==> src/rtl/seg7_pkg.sv <==
// Shared 7-segment code constants and the pattern decoder used by the monitor.
package seg7_pkg;

    // Active-low segment codes, bit order {g,f,e,d,c,b,a}
    localparam logic [6:0] SEG_0     = 7'h40;
    localparam logic [6:0] SEG_1     = 7'h79;
    localparam logic [6:0] SEG_2     = 7'h24;
    localparam logic [6:0] SEG_3     = 7'h30;
    localparam logic [6:0] SEG_4     = 7'h19;
    localparam logic [6:0] SEG_5     = 7'h12;
    localparam logic [6:0] SEG_6     = 7'h02;
    localparam logic [6:0] SEG_7     = 7'h78;
    localparam logic [6:0] SEG_8     = 7'h00;
    localparam logic [6:0] SEG_9     = 7'h10;
    localparam logic [6:0] SEG_A     = 7'h08;
    localparam logic [6:0] SEG_B     = 7'h03;
    localparam logic [6:0] SEG_C     = 7'h46;
    localparam logic [6:0] SEG_D     = 7'h21;
    localparam logic [6:0] SEG_E     = 7'h06;
    localparam logic [6:0] SEG_F     = 7'h0E;
    localparam logic [6:0] SEG_BLANK = 7'h7F;

    // legal: pattern is one of the 16 hex codes; blank: all segments dark
    typedef struct packed {
        logic       legal;
        logic       blank;
        logic [3:0] digit;
    } seg7_dec_t;

    function automatic seg7_dec_t seg7_decode(input logic [6:0] pat);
        seg7_dec_t r;
        r.legal = 1'b1;
        r.blank = 1'b0;
        r.digit = 4'h0;
        case (pat)
            SEG_0:     r.digit = 4'h0;
            SEG_1:     r.digit = 4'h1;
            SEG_2:     r.digit = 4'h2;
            SEG_3:     r.digit = 4'h3;
            SEG_4:     r.digit = 4'h4;
            SEG_5:     r.digit = 4'h5;
            SEG_6:     r.digit = 4'h6;
            SEG_7:     r.digit = 4'h7;
            SEG_8:     r.digit = 4'h8;
            SEG_9:     r.digit = 4'h9;
            SEG_A:     r.digit = 4'hA;
            SEG_B:     r.digit = 4'hB;
            SEG_C:     r.digit = 4'hC;
            SEG_D:     r.digit = 4'hD;
            SEG_E:     r.digit = 4'hE;
            SEG_F:     r.digit = 4'hF;
            SEG_BLANK: begin
                r.legal = 1'b0;
                r.blank = 1'b1;
            end
            default:   r.legal = 1'b0;
        endcase
        return r;
    endfunction

endpackage

==> src/rtl/seg7_stable_filter.sv <==
// Stability qualifier: a pattern counts as stable once it has been sampled on
// STABLE_CYCLES consecutive edges.
module seg7_stable_filter #(
    parameter int STABLE_CYCLES = 4
) (
    input  logic       clk,
    input  logic       rst,
    input  logic [6:0] seg7,
    output logic       stable,
    output logic [6:0] pattern
);
    import seg7_pkg::*;

    localparam int            CW      = $clog2(STABLE_CYCLES);
    localparam logic [CW-1:0] CNT_MAX = CW'(STABLE_CYCLES - 1);

    logic [6:0]    seg_d, seg_q;
    logic [CW-1:0] stab_cnt_d, stab_cnt_q;

    // Count consecutive matching samples; any change restarts qualification
    always_comb begin
        seg_d      = seg7;
        stab_cnt_d = stab_cnt_q;
        if (seg7 != seg_q)
            stab_cnt_d = '0;
        else if (stab_cnt_q != CNT_MAX)
            stab_cnt_d = stab_cnt_q + 1'b1;
    end

    // Sample register resets to blank so a held pattern re-qualifies from scratch
    always_ff @(posedge clk or negedge rst) begin
        if (!rst) begin
            seg_q      <= SEG_BLANK;
            stab_cnt_q <= '0;
        end else begin
            seg_q      <= seg_d;
            stab_cnt_q <= stab_cnt_d;
        end
    end

    assign stable  = (stab_cnt_q == CNT_MAX);
    assign pattern = seg_q;

endmodule

==> src/rtl/seg7_monitor.sv <==
// 7-segment bus monitor: qualifies, decodes and checks the step sequence of a
// counter display, counting illegal patterns and non-adjacent steps.
module seg7_monitor
    import seg7_pkg::*;
#(
    parameter int STABLE_CYCLES = 4,
    parameter int ERR_W         = 8
) (
    input  logic             clk,
    input  logic             rst,
    input  logic [6:0]       seg7,
    input  logic             clr_err,
    output logic [3:0]       value,
    output logic             value_vld,
    output logic             new_digit,
    output logic             step_vld,
    output logic             dir,
    output logic             step_err,
    output logic             bad_pat,
    output logic [ERR_W-1:0] err_cnt
);

    localparam logic [ERR_W-1:0] ERR_MAX = '1;

    logic       stable;
    logic [6:0] pattern;

    seg7_stable_filter #(.STABLE_CYCLES(STABLE_CYCLES)) u_filter (
        .clk     (clk),
        .rst     (rst),
        .seg7    (seg7),
        .stable  (stable),
        .pattern (pattern)
    );

    seg7_dec_t  dec;
    logic       accept;
    logic       err_evt;
    logic [3:0] val_up, val_dn;

    logic [6:0]       last_pat_d, last_pat_q;
    logic [3:0]       value_d, value_q;
    logic             value_vld_d, value_vld_q;
    logic             have_prev_d, have_prev_q;
    logic             dir_d, dir_q;
    logic             new_digit_d, new_digit_q;
    logic             step_vld_d, step_vld_q;
    logic             step_err_d, step_err_q;
    logic             bad_pat_d, bad_pat_q;
    logic [ERR_W-1:0] err_cnt_d, err_cnt_q;

    // Accept each distinct stable pattern once; classify it and infer the step
    always_comb begin
        dec         = seg7_decode(pattern);
        accept      = stable && (pattern != last_pat_q);
        val_up      = value_q + 4'd1;
        val_dn      = value_q - 4'd1;
        last_pat_d  = last_pat_q;
        value_d     = value_q;
        value_vld_d = value_vld_q;
        have_prev_d = have_prev_q;
        dir_d       = dir_q;
        new_digit_d = 1'b0;
        step_vld_d  = 1'b0;
        step_err_d  = 1'b0;
        bad_pat_d   = 1'b0;
        if (accept) begin
            last_pat_d = pattern;
            if (dec.blank) begin
                value_vld_d = 1'b0;
                have_prev_d = 1'b0;
            end else if (dec.legal) begin
                value_d     = dec.digit;
                value_vld_d = 1'b1;
                new_digit_d = 1'b1;
                have_prev_d = 1'b1;
                // value_q doubles as the previous digit: both update together
                if (have_prev_q) begin
                    if (dec.digit == val_up) begin
                        step_vld_d = 1'b1;
                        dir_d      = 1'b1;
                    end else if (dec.digit == val_dn) begin
                        step_vld_d = 1'b1;
                        dir_d      = 1'b0;
                    end else begin
                        step_err_d = 1'b1;
                    end
                end
            end else begin
                bad_pat_d   = 1'b1;
                have_prev_d = 1'b0;
            end
        end
    end

    // Saturating error count; a clear that meets an error event leaves that event counted
    always_comb begin
        err_evt   = step_err_d | bad_pat_d;
        err_cnt_d = err_cnt_q;
        if (clr_err)
            err_cnt_d = err_evt ? ERR_W'(1) : '0;
        else if (err_evt && err_cnt_q != ERR_MAX)
            err_cnt_d = err_cnt_q + 1'b1;
    end

    // Register all monitor state and the one-cycle pulses
    always_ff @(posedge clk or negedge rst) begin
        if (!rst) begin
            last_pat_q  <= SEG_BLANK;
            value_q     <= 4'h0;
            value_vld_q <= 1'b0;
            have_prev_q <= 1'b0;
            dir_q       <= 1'b0;
            new_digit_q <= 1'b0;
            step_vld_q  <= 1'b0;
            step_err_q  <= 1'b0;
            bad_pat_q   <= 1'b0;
            err_cnt_q   <= '0;
        end else begin
            last_pat_q  <= last_pat_d;
            value_q     <= value_d;
            value_vld_q <= value_vld_d;
            have_prev_q <= have_prev_d;
            dir_q       <= dir_d;
            new_digit_q <= new_digit_d;
            step_vld_q  <= step_vld_d;
            step_err_q  <= step_err_d;
            bad_pat_q   <= bad_pat_d;
            err_cnt_q   <= err_cnt_d;
        end
    end

    assign value     = value_q;
    assign value_vld = value_vld_q;
    assign new_digit = new_digit_q;
    assign step_vld  = step_vld_q;
    assign dir       = dir_q;
    assign step_err  = step_err_q;
    assign bad_pat   = bad_pat_q;
    assign err_cnt   = err_cnt_q;

endmodule

==> config.mk <==
export PLATFORM = ihp-sg13g2
export DESIGN_NAME = seg7_monitor
export DESIGN_NICKNAME = d
export VERILOG_FILES = /design/src/rtl/seg7_pkg.sv /design/src/rtl/seg7_stable_filter.sv /design/src/rtl/seg7_monitor.sv
export SDC_FILE = /design/constraint.sdc
export NUM_CORES = 1
export LEC_CHECK = 0
export BUFFER_PORTS_ARGS = -buffer_cell sg13g2_buf_2
export CAP_MARGIN = 25
export CORE_ASPECT_RATIO = 1.5
export CORE_UTILIZATION = 60
export DETAILED_ROUTE_END_ITERATION = 12
export GPL_TIMING_DRIVEN = 0
export PLACE_DENSITY = 0.88
export SYNTH_ARGS = -nofsm -noshare
export SYNTH_HDL_FRONTEND = slang
export SYNTH_HIERARCHICAL = 1
export SYNTH_SLANG_ARGS = --single-unit
==> constraint.sdc <==
create_clock -name clk -period 3.8 [get_ports clk]
set_input_delay 0.57 -clock clk [delete_from_list [all_inputs] [get_ports clk]]
set_output_delay 0.57 -clock clk [all_outputs]
set_load 0.02 [all_outputs]
# After elaboration in Yosys (flattened, before gate mapping)
# Cells that the tools add are included.
# word_totals
ff_bits	35
in_bits	10
word_cells	82
# op_classes
bitwise_logic	2
addsub	4
reduce_logical	11
eq_ne	23
n_mux	30
# op_table
cell	n
4-bit one-hot mux with 15 select lines	1
7-bit == test, second input constant	5
1-bit two-way mux	25
7-bit by 5-bit == test with 1-bit output, second input constant	3
7-bit by 6-bit == test with 1-bit output, second input constant	3
8-bit two-way mux	2
16-bit OR reduction	1
7-bit by 2-bit == test with 1-bit output, second input constant	2
7-bit by 4-bit == test with 1-bit output, second input constant	2
7-bit inequality test	2
8-bit by 1-bit adder with 8-bit output, second input constant	1
4-bit == test	2
8-bit inequality test, second input constant	1
2-bit nonzero test	4
7-bit by 3-bit == test with 1-bit output, second input constant	1
7-bit zero test	1
5-bit AND reduction	1
4-bit by 1-bit adder with 4-bit output, second input constant	1
2-bit two-way mux	2
4-bit by 1-bit subtractor with 4-bit output, second input constant	1
3-bit AND reduction	1
2-bit by 1-bit adder with 2-bit output, second input constant	1
2-bit == test, second input constant	1
1-bit logical AND	2
other kinds (4)	4

# Logic depth before layout (Yosys ltp)
# Gate-level depths: netlist of run 1.
# logic_depth
word_depth	13
depth_mapped	13

# Cells and area by module
# The synthesis of run 1 kept the hierarchy.
# modules_own_cells
mod	instances	seq_area_each_um2	area_per_inst_um2	cells_each
seg7_monitor	1	1273.7	3349.2	228
seg7_stable_filter	1	440.9	684.0	37

# Least setup slack after synthesis of run 1
# OpenSTA, ideal clock, no wires.
# synth_timing
kind	flip-flop to flip-flop
from	register u_filter.seg_q[1] (netlist: u_filter/pattern[1])
to	register err_cnt_q[2] (netlist: err_cnt[2])
setup_time_ns	0.118
stages_incl_launch_ff	13
path_slack_ns	2.112
arrival_time_ns	1.570
path_buffers	2
cell_sequence	dfrbpq_1 -> inv_1 -> buf_16 -> nor2_2 -> and3_2 -> a221oi_1 -> and2_1 -> a22oi_1 -> and4_1 -> o21ai_1 -> buf_4 -> nand3_1 -> mux2_1
# synth_between
elab_chain_len	12
word_cells_on_any_way	37
classes_between	19 x eq/ne; 12 x mux; 1 x bitwise; 5 x reduce/logical
# synth_rtl
element	line_no	rtl
start, declared	seg7_stable_filter.sv:17	logic [6:0] seg_d, seg_q;
start signal, assigned	seg7_stable_filter.sv:36	seg_q <= seg_d;
7-bit by 4-bit == test with 1-bit output (tied with other cells)	seg7_pkg.sv:35	case (pat)
4-bit one-hot mux with 15 select lines	seg7_pkg.sv:35	
4-bit == test	seg7_monitor.sv:82	end else if (dec.digit == val_dn) begin
1-bit two-way mux	seg7_monitor.sv:82	
1-bit two-way mux	seg7_monitor.sv:79	if (dec.digit == val_up) begin
1-bit two-way mux	seg7_monitor.sv:78	if (have_prev_q) begin
1-bit two-way mux	seg7_monitor.sv:72	end else if (dec.legal) begin
1-bit two-way mux	seg7_monitor.sv:69	if (dec.blank) begin
1-bit two-way mux	seg7_monitor.sv:67	if (accept) begin
1-bit bitwise OR *	seg7_monitor.sv:98	err_evt = step_err_d | bad_pat_d;
1-bit logical AND *	seg7_monitor.sv:102	else if (err_evt && err_cnt_q != ERR_MAX)
2-bit nonzero test (no line) *	--	
end signal, assigned	seg7_monitor.sv:129	err_cnt_q <= err_cnt_d;
end, declared	seg7_monitor.sv:50	logic [ERR_W-1:0] err_cnt_d, err_cnt_q;
# Mark *: on every way between the ends. The rest lies on a longest branch, timed or not.
# A chain may end at the register's enable or synchronous reset.

# Final worst setup path of run 1
# layout_timing
from	register u_filter.seg_q[2] (netlist: u_filter/pattern[2])
to	register err_cnt_q[2] (netlist: err_cnt[2])
# The elaborated chain is that of the path after synthesis.

==> impl_metrics.env, run 1 <==
export IMPL_dieWidth_um=102
export IMPL_p_int_mw=0.615
export IMPL_rows=26
export IMPL_vias=2034
export IMPL_drc=0
export IMPL_synth_simple_area_share=0.265
export IMPL_drt_wl_total_mm=7.33
export IMPL_synth_mux_area_frac=0.0319
export IMPL_maxCapViolations=0
export IMPL_combPwrFrac=0.081
export IMPL_dp_hpwl_mm=5.81
export IMPL_fmax_mhz=422
export IMPL_reg2reg_setup_slack_ns=1.43
export IMPL_synth_distinct_cells=33
export IMPL_p_clk_frac=0.242
export IMPL_timing_rr_start="u_filter/pattern[2]"
export IMPL_outcome="finished clean"
export IMPL_fin_crit_sh=0.624
export IMPL_clk_latency_ns=0.23
export IMPL_antenna_found_initial=0
export IMPL_synth_nets=275
export IMPL_clockBufferDepth=2
export IMPL_wire_per_inst_um=22.6
export IMPL_r2r_worst_path_cells=14
export IMPL_total_leakage_power_nw=144
export IMPL_synth_area_leaders="dfrbpq_1, nor2_1, xor2_1, a21oi_1, inv_1"
export IMPL_cp_end_kind="register"
export IMPL_synth_area_mm2=0.00403
export IMPL_drt_first_iter_violations=152
export IMPL_max_slew_margin_rel=0.874
export IMPL_cts_max_level=3
export IMPL_total_power_mw=0.738
export IMPL_yosysWarningCount=4
export IMPL_clock_sinks=35
export IMPL_critPathMaxFanout=8
export IMPL_fin_tns_setup_ns=0
export IMPL_antennaDiodeCount=0
export IMPL_clockRootBuffer="buf_4"
export IMPL_syn_inst=265
export IMPL_io_buffers=27
export IMPL_rsz0062_at_grt="no"
export IMPL_dieHeight_um=135
export IMPL_grt_pass1_wl_mm=12.3
export IMPL_first_global_vias=2001
export IMPL_hp_start="value[0]"
export IMPL_nWellTaps=0
export IMPL_fin_ws_ns=1.43
export IMPL_grt_max_degree=9
export IMPL_numCtsBuffers=9
export IMPL_viasPerCell=6.28
export IMPL_layout_nets=331
export IMPL_wl_metal4_um=851
export IMPL_wl_metal2_mm=3.98
export IMPL_post_cts_setup_buffer_count=0
export IMPL_synth_avg_cell_area_um2=15.2
export IMPL_cp_start_kind="register"
export IMPL_dieArea_mm2=0.0138
export IMPL_critical_path_class="register to register"
export IMPL_setup_viol=0
export IMPL_hold_depth=2
export IMPL_power_density_mw_per_mm2=162
export IMPL_cts_resized_gates=0
export IMPL_seqPwrFrac=0.677
export IMPL_pin_count=28
export IMPL_wl_metal3_mm=2.49
export IMPL_post_place_ws_ns=1.49
export IMPL_hp_class="register to register"
export IMPL_area_growth_pct=13.2
export IMPL_synth_comb_area_leader="simple AND/OR/NAND/NOR gates"
export IMPL_hold_buffers=0
export IMPL_utilization=0.702
export IMPL_crit_start="u_filter/pattern[2]"
export IMPL_ant_nets=0
export IMPL_clock_skew_ns=0.00891
export IMPL_cp_required_ns=3.91
export IMPL_placeableCoreArea_mm2=0.00651
export IMPL_switching_share=0.166
export IMPL_layout_drive_gt1_share=0.154
export IMPL_drv_fanout=0
export IMPL_register_area_mm2=0.00171
export IMPL_netlist_area_leader_share=0.425
export IMPL_synth_xor_area_share=0.0648
export IMPL_switchingPower_mw=0.123
export IMPL_fillers=331
export IMPL_first_pass_iters=4
export IMPL_finalHoldViolations=0
export IMPL_place_congestion=0.468
export IMPL_period_needed_ns=2.37
export IMPL_synth_seq_area_share=0.425
export IMPL_worstMarginPinSlew_ns=0.316
export IMPL_slew_viol_final=0
export IMPL_initial_utilization=0.620
export IMPL_grtUsageTotal=0.0818
export IMPL_clk_pin_slew_ns=0.04
export IMPL_grt_ovfl_total=0
export IMPL_synth_compound_area_frac=0.123
export IMPL_yosys_area_top_type="dfrbpq_1"
export IMPL_vdd_drop_max_v=0.00221
export IMPL_arrival_ns=2.48
export IMPL_yosys_register_bits=35
export IMPL_cts_tree="done"
export IMPL_multiInputGateArea_mm2=0.00196
-- Yosys cell counts (all sizes together) --
master,n
a21oi,17
nor4,5
nand2,10
dfrbpq,35
nand4,8
a22oi,6
nor3,7
xor2,13
nand3,12
mux2,7
nand3b,2
and2,11
o21ai,16
or3,4
nand2b,10
and3,2
inv,28
xnor2,5
or2,2
a221oi,3
a21o,7
nor2b,9
and4,5
buf,12
nor2,29
-- worst paths after layout --
kind / end
max in group asynchronous: dir
worst max-delay path: err_cnt[2]
worst max register to register: err_cnt[2]
worst min-delay path: value[0]
min in group asynchronous: value_vld
worst min register to register: value[0]
-- cell type report --
| class | count | share of cell area |
|---|---|---|
| repair buffers | 45 | 0.0822 |
| multi-input cells | 190 | 0.428 |
| flip-flops and latches | 35 | 0.375 |
| plain buffers | 12 | 0.0461 |
| clock buffers | 9 | 0.0286 |
| clock inverters | 5 | 0.00596 |
| inverters | 28 | 0.0334 |
-- routing by layer --
metal,track usage,part of all wire,up-vias
Metal4,0.0169,0.12,2
Metal3,0.0930,0.34,110
Metal1,-,-,1049
Metal5,0,0.0016,-
Metal2,0.245,0.54,873
-- worst max-delay path, stage by stage (launching register included) --
cell and delay [ns]:
dfrbpq_1 0.19, inv_1 0.09, buf_8 0.10, buf_1 0.16, nand2b_1 0.12, nor3_1 0.04
a221oi_1 0.29, a21oi_1 0.22, a22oi_1 0.16, o21ai_1 0.08, o21ai_1 0.19, buf_4 0.16
buf_1 0.15, nand3_1 0.14, mux2_1 0.16
-- power by group through the flow --
stage,registers [mW],clock network (mW),logic [mW]
floorplan,0.505,0,0.0394
global placement,0.505,0,0.0539
detailed placement,0.506,0,0.0597
CTS,0.500,0.183,0.0598
global route,0.499,0.201,0.0661
finish,0.500,0.178,0.0600
-- through the flow --
stage / hold WS (ns) / instance area (um^2) / std cells
2_1_floorplan: 0.278 / 4030 / 265
3_3_place_gp: 0.288 / 4280 / 292
3_5_place_dp: 0.299 / 4410 / 310
4_1_cts: 0.307 / 4570 / 324
5_1_grt: 0.327 / 4570 / 324
6_report: 0.307 / 4570 / 324
-- logic make-up after synthesis --
group / Yosys count
multiplexers: 7
flip-flops: 35
AO/OA/AOI/OAI: 49
XOR/XNOR: 18
buffers and inverters: 40
AND/OR/NAND/NOR: 116
-- sequential cells by signal, summed over array words and instances, names as in the netlist, 2 cells and up --
signal / flops
value: 4
err_cnt: 8
u_filter/stab_cnt_q: 2
last_pat_q: 7
u_filter/pattern: 7
-- layout by cell type (no fill, tap or decap), drive strengths merged, types with 7 or more instances in the layout --
master,count
nand2b,10
a21o,7
nor3,7
nand3,12
nand4,8
inv,33
o21ai,16
mux2,7
nand2,10
dfrbpq,35
xor2,13
and2,11
nor2,29
a21oi,17
nor2b,9
buf,66
Note: power is estimated with default switching activity, not from simulation.
==> run 2: changes to the inputs <==
--- a/config.mk
+++ b/config.mk
@@ -5,13 +5,14 @@
 export SDC_FILE = /design/constraint.sdc
 export NUM_CORES = 1
 export LEC_CHECK = 0
+export ABC_AREA = 1
 export BUFFER_PORTS_ARGS = -buffer_cell sg13g2_buf_2
 export CAP_MARGIN = 25
 export CORE_ASPECT_RATIO = 1.5
-export CORE_UTILIZATION = 60
+export CORE_UTILIZATION = 58
 export DETAILED_ROUTE_END_ITERATION = 12
 export GPL_TIMING_DRIVEN = 0
-export PLACE_DENSITY = 0.88
+export PLACE_DENSITY = 0.86
 export SYNTH_ARGS = -nofsm -noshare
 export SYNTH_HDL_FRONTEND = slang
 export SYNTH_HIERARCHICAL = 1
==> constraint.sdc (replaced) <==
create_clock -name clk -period 2.2 [get_ports clk]
set_input_delay 0.33 -clock clk [delete_from_list [all_inputs] [get_ports clk]]
set_output_delay 0.33 -clock clk [all_outputs]
set_load 0.02 [all_outputs]
==> run 2 against run 1 <==
  * Sequential cell count unchanged
  * Global-route usage is 1.5 points lower
  * Critical path depth is 3 higher
  * Largest cell class unchanged
==> impl_metrics.env, run 2 <==
export IMPL_finalHoldViolations=0
export IMPL_place_area_mm2=0.00411
export IMPL_arrival_ns=1.98
export IMPL_synth_most_common_cell="nand2_1"
export IMPL_yosys_area_top_type="dfrbpq_1"
export IMPL_initial_utilization=0.611
export IMPL_combPwrFrac=0.068
export IMPL_fin_tns_setup_ns=0
export IMPL_dieWidth_um=101
export IMPL_largest_reg_flops=8
export IMPL_wl_metal3_mm=2.29
export IMPL_cts_tree="done"
export IMPL_numCtsBuffers=9
export IMPL_synth_distinct_cells=26
export IMPL_slew_viol_final=0
export IMPL_synth_area_leaders="dfrbpq_1, nand2_1, nor2_1, inv_1, xnor2_1"
export IMPL_utilization=0.687
export IMPL_wl_metal4_um=246
export IMPL_worst_hold_slack_ns=0.232
export IMPL_layout_nets=343
export IMPL_max_slew_margin_rel=0.908
export IMPL_worstMarginPinSlew_ns=0.230
export IMPL_dieArea_mm2=0.0136
export IMPL_ant_nets=0
export IMPL_final_cell_count_no_fill=336
export IMPL_place_inst=322
export IMPL_area_growth_pct=12.5
export IMPL_drt_first_iter_violations=133
export IMPL_clock_sinks=35
export IMPL_switchingPower_mw=0.208
export IMPL_power_density_mw_per_mm2=296
export IMPL_antennaDiodeCount=0
export IMPL_fmax_mhz=531
export IMPL_cp_required_ns=2.30
export IMPL_nWellTaps=0
export IMPL_first_pass_iters=5
export IMPL_hp_class="input port to register"
export IMPL_dp_hpwl_mm=4.87
export IMPL_switching_share=0.164
export IMPL_cp_end_kind="register"
export IMPL_final_common_cell="nand2_1"
export IMPL_cp_start_kind="register"
export IMPL_netlist_area_leader_share=0.452
export IMPL_placeableCoreArea_mm2=0.00621
export IMPL_finalInstanceArea_mm2=0.00427
export IMPL_grtUsageTotal=0.0666
export IMPL_vias=1851
export IMPL_fin_ws_ns=0.316
export IMPL_post_place_ws_ns=0.335
export IMPL_fin_crit_sh=0.856
export IMPL_pin_count=28
export IMPL_clock_skew_ns=0.00421
export IMPL_clk_pin_slew_ns=0.04
export IMPL_dieHeight_um=134
export IMPL_antenna_found_initial=0
export IMPL_rows=25
export IMPL_total_power_mw=1.26
export IMPL_hold_buffers=0
export IMPL_post_cts_setup_buffer_count=0
export IMPL_critical_path_class="register to register"
export IMPL_yosysWarningCount=4
export IMPL_synth_flop_cell="dfrbpq_1"
export IMPL_grt_max_degree=9
export IMPL_clockRootBuffer="buf_4"
export IMPL_yosys_register_bits=35
export IMPL_setup_viol=0
export IMPL_drc=0
export IMPL_wire_per_inst_um=17.9
export IMPL_synth_seq_area_share=0.452
export IMPL_wl_metal2_mm=3.47
export IMPL_rsz0062_at_grt="no"
export IMPL_layout_drive_gt1_share=0.161
export IMPL_grt_ovfl_total=0
export IMPL_clk_latency_ns=0.22
export IMPL_io_buffers=26
export IMPL_cts_resized_gates=0
export IMPL_seqPwrFrac=0.692
export IMPL_p_int_mw=1.06
export IMPL_outcome="finished clean"
export IMPL_vdd_drop_max_v=0.00510
export IMPL_syn_inst=285
export IMPL_synth_area_mm2=0.00380
export IMPL_clockBufferDepth=2
export IMPL_cts_max_level=3
export IMPL_mostFrequentLayoutCells="nand2_1, inv_1, nor2_1"
export IMPL_first_global_vias=1757
export IMPL_synth_common_cells="nand2_1, inv_1, nor2_1, dfrbpq_1, nand3_1"
export IMPL_synth_avg_cell_area_um2=13.3
export IMPL_grt_pass1_wl_mm=9.96
export IMPL_synth_nets=295
export IMPL_drv_fanout=0
export IMPL_drt_wl_total_mm=6.01
export IMPL_critPathMaxFanout=8
export IMPL_maxCapViolations=0
export IMPL_viasPerCell=5.51
export IMPL_p_clk_frac=0.240
export IMPL_total_leakage_power_nw=139
export IMPL_period_needed_ns=1.88
export IMPL_place_congestion=0.468
run 2: cell count changes after synthesis, moves of 9 or more:
| cell | before | now |
|---|---|---|
| xor2_1 | 13 | 3 |
| nand2_1 | 10 | 70 |
| xnor2_1 | 5 | 15 |
| and2_1 | 11 | 1 |
| o21ai_1 | 16 | 7 |
| nor2_1 | 28 | 40 |
| inv_1 | 28 | 40 |
run 2: path summary, 6_finish.rpt:
kind | startpoint | endpoint | slack [ns] | cells after the start
worst min-delay path | seg7[0] | u_filter/pattern[0] | 0.23 | 2
max in group asynchronous | rst | u_filter/stab_cnt_q[0] | 1.47 | 3
worst max register to register | u_filter/pattern[6] | err_cnt[5] | 0.32 | 17
worst max-delay path | u_filter/pattern[6] | err_cnt[5] | 0.32 | 17
worst min register to register | dir | dir | 0.29 | 2
min in group asynchronous | rst | err_cnt[7] | 0.41 | 2
run 2: cell families (layout without fill, tap and decap cells):
kind of cell / count (synthesis) / count (layout) / share of synthesized area
XOR/XNOR: 18 / 18 / 0.0688
flip-flops: 35 / 35 / 0.452
multiplexers: 2 / 2 / 0.00956
buffers and inverters: 47 / 98 / 0.0750
AND/OR/NAND/NOR: 164 / 164 / 0.349
AO/OA/AOI/OAI: 19 / 19 / 0.0459
run 2: per-layer routing:
metal	vias to the layer above	track usage	share of wire
Metal5	-	0	0
Metal4	0	0	0.041
Metal3	45	0.0868	0.38
Metal2	793	0.197	0.58
Metal1	1013	-	-
run 2: final cells by class:
class                   count  area, um^2
fillers                   327        1940
multi-input cells         203        1800
flip-flops and latches     35        1710
repair buffers             37         316
inverters                  45         269
clock buffers               9         131
clock inverters             5        27.2
plain buffers               2        16.3
run 2: worst max-delay path, cell delays in order, from the launching register on:
cell	delay, ns
dfrbpq_1	0.20
inv_1	0.15
inv_8	0.05
nand3b_1	0.17
nor3_2	0.13
nor2_2	0.09
nand2_2	0.07
inv_2	0.04
nand3_1	0.06
nand2_2	0.06
buf_1	0.16
nor2_2	0.09
nand3_1	0.13
nand2_2	0.07
nand2_2	0.12
nand2_2	0.10
nand2_1	0.06
nand2_1	0.04
run 2: power by group through the flow:
stage / Clock, mW / Combinational, mW / Sequential [mW]
floorplan: 0 / 0.0499 / 0.887
global placement: 0 / 0.0797 / 0.884
detailed placement: 0 / 0.0859 / 0.884
CTS: 0.315 / 0.0861 / 0.874
global route: 0.344 / 0.0960 / 0.874
finish: 0.303 / 0.0854 / 0.875
==> run 3: changes to the inputs <==
--- a/config.mk
+++ b/config.mk
@@ -5,14 +5,14 @@
 export SDC_FILE = /design/constraint.sdc
 export NUM_CORES = 1
 export LEC_CHECK = 0
-export ABC_AREA = 1
+export ABC_AREA = 0
 export BUFFER_PORTS_ARGS = -buffer_cell sg13g2_buf_2
 export CAP_MARGIN = 25
 export CORE_ASPECT_RATIO = 1.5
-export CORE_UTILIZATION = 58
+export CORE_UTILIZATION = 59
 export DETAILED_ROUTE_END_ITERATION = 12
 export GPL_TIMING_DRIVEN = 0
-export PLACE_DENSITY = 0.86
+export PLACE_DENSITY = 0.87
 export SYNTH_ARGS = -nofsm -noshare
 export SYNTH_HDL_FRONTEND = slang
 export SYNTH_HIERARCHICAL = 1
==> run 3 against run 2 <==
  * Global-route usage is 1.0 points higher
  * Clock-buffer cell count stayed put
  * Hold slack lost 0.0087 ns
  * Wire length is 22% higher
  * Clock power is essentially flat
  * Combinational power rose by 25%
  * Power increased by 0.82%
  * Clock skew fell by 0.0015 ns
  * Sequential power down 1%
  * Largest cell class unchanged
  * Worst setup slack lost 0.15 ns
  * Sequential cell count did not move
==> impl_metrics.env, run 3 (same netlist as run 1, synthesis figures left out) <==
export IMPL_outcome="finished clean"
export IMPL_antenna_found_initial=0
export IMPL_drt_first_iter_violations=209
export IMPL_first_pass_iters=4
export IMPL_utilization=0.705
export IMPL_grt_util_metal4=0.00841
export IMPL_finalHoldViolations=0
export IMPL_critical_path_class="register to register"
export IMPL_dieArea_mm2=0.0140
export IMPL_cts_tree="done"
export IMPL_reg2reg_setup_slack_ns=0.17
export IMPL_grt_pass1_wl_mm=11.6
export IMPL_setup_viol=0
export IMPL_fin_crit_sh=0.922
export IMPL_grt_ovfl_total=0
export IMPL_dieHeight_um=136
export IMPL_hold_depth=2
export IMPL_r2r_worst_path_cells=15
export IMPL_cts_max_level=3
export IMPL_final_cell_count_no_fill=331
export IMPL_grt_max_degree=9
export IMPL_wire_per_inst_um=22.2
export IMPL_mostFrequentLayoutCells="dfrbpq_1, buf_2, inv_1"
export IMPL_worstMarginPinSlew_ns=0.276
export IMPL_drc=0
export IMPL_cp_start_kind="register"
export IMPL_viasPerCell=6.32
export IMPL_slew_viol_final=0
export IMPL_initial_utilization=0.611
export IMPL_layout_nets=338
export IMPL_vias=2092
export IMPL_drt_wl_total_mm=7.36
export IMPL_total_power_mw=1.27
export IMPL_clockRootBuffer="buf_4"
export IMPL_max_slew_margin_rel=0.890
export IMPL_ant_nets=0
export IMPL_largest_reg_flops=8
export IMPL_numCtsBuffers=9
export IMPL_pin_count=28
export IMPL_dp_hpwl_mm=5.67
export IMPL_dieWidth_um=103
export IMPL_period_needed_ns=2.03
export IMPL_clk_pin_slew_ns=0.04
export IMPL_first_global_vias=1925
export IMPL_register_area_mm2=0.00171
export IMPL_io_buffers=27
export IMPL_total_leakage_power_nw=151
export IMPL_vdd_drop_max_v=0.00193
export IMPL_nWellTaps=0
export IMPL_place_inst=309
export IMPL_power_density_mw_per_mm2=274
export IMPL_top_usage_layer="Metal2"
export IMPL_area_growth_pct=15.4
export IMPL_clock_sinks=35
export IMPL_arrival_ns=2.13
export IMPL_hp_class="input port to register"
export IMPL_post_place_ws_ns=-0.100
export IMPL_maxCapViolations=0
export IMPL_clock_skew_ns=0.00271
export IMPL_fmax_mhz=493
export IMPL_grtUsageTotal=0.0771
export IMPL_clk_latency_ns=0.22
export IMPL_clockBufferDepth=2
export IMPL_multiInputGateArea_mm2=0.00197
export IMPL_place_congestion=0.467
export IMPL_cp_required_ns=2.31
export IMPL_cp_end_kind="register"
export IMPL_drv_fanout=0
export IMPL_antennaDiodeCount=0
export IMPL_placeableCoreArea_mm2=0.00660
export IMPL_fin_ws_ns=0.171
export IMPL_fillers=311
export IMPL_layout_drive_gt1_share=0.193
export IMPL_critPathMaxFanout=8
export IMPL_fin_tns_setup_ns=0
export IMPL_use_metal2=0.239
export IMPL_grt_use_metal3=0.0872
export IMPL_rows=26
==> run 3: where the power goes <==
part / switching, mW / internal (mW) / total, mW
combinational: 0.0585 / 0.0488 / 0.107
clock: 0.146 / 0.156 / 0.303
sequential: 0.00277 / 0.861 / 0.864
total: 0.208 / 1.07 / 1.27
==> run 3: worst paths after layout <==
check	start	endpoint
setup / recovery	u_filter/pattern[1]	err_cnt[2]
hold / removal	seg7[2]	u_filter/pattern[2]
setup reg to reg	u_filter/pattern[1]	err_cnt[2]
hold reg to reg	dir	dir
max in group asynchronous	rst	u_filter/pattern[2]
min in group asynchronous	rst	value_vld
==> run 3: per-layer routing <==
layer | vias up | wire, um
Metal1 | 1053 | -
Metal2 | 903 | 3810
Metal3 | 133 | 2520
Metal4 | 3 | 985
Metal5 | - | 40
==> run 3: cell type report <==
class | instances | area share
Multi-Input combinational cell | 190 | 0.423
Sequential cell | 35 | 0.368
Timing Repair Buffer | 52 | 0.0963
Buffer | 12 | 0.0452
Inverter | 28 | 0.0335
Clock buffer | 9 | 0.0281
Clock inverter | 5 | 0.00585
==> run 3: worst max-delay path: stages, from the launching register on <==
cell and delay (ns):
dfrbpq_1 0.20, inv_1 0.08, buf_16 0.09, buf_8 0.07, buf_2 0.11, nand2b_1 0.05, o21ai_1 0.05, a221oi_1 0.19
and4_2 0.24, mux2_1 0.13, o21ai_1 0.06, o21ai_1 0.14, buf_4 0.13, buf_4 0.11, nand3_1 0.10, mux2_1 0.16
==> run 3: timing repair <==
item	4_1_cts	5_1_grt
setup buffers	4	4
endpoints found under the setup margin	4	6
gates cloned	0	0
hold buffers	0	0
pin swaps	4	5
endpoints found under the hold margin	0	0
gates resized for setup	1	13
==> run 3: stage by stage <==
step,hold WS (ns),area (um^2)
global placement,0.289,4280
CTS,0.208,4590
floorplan,0.278,4030
detailed placement,0.291,4400
global route,0.197,4650
finish,0.224,4650
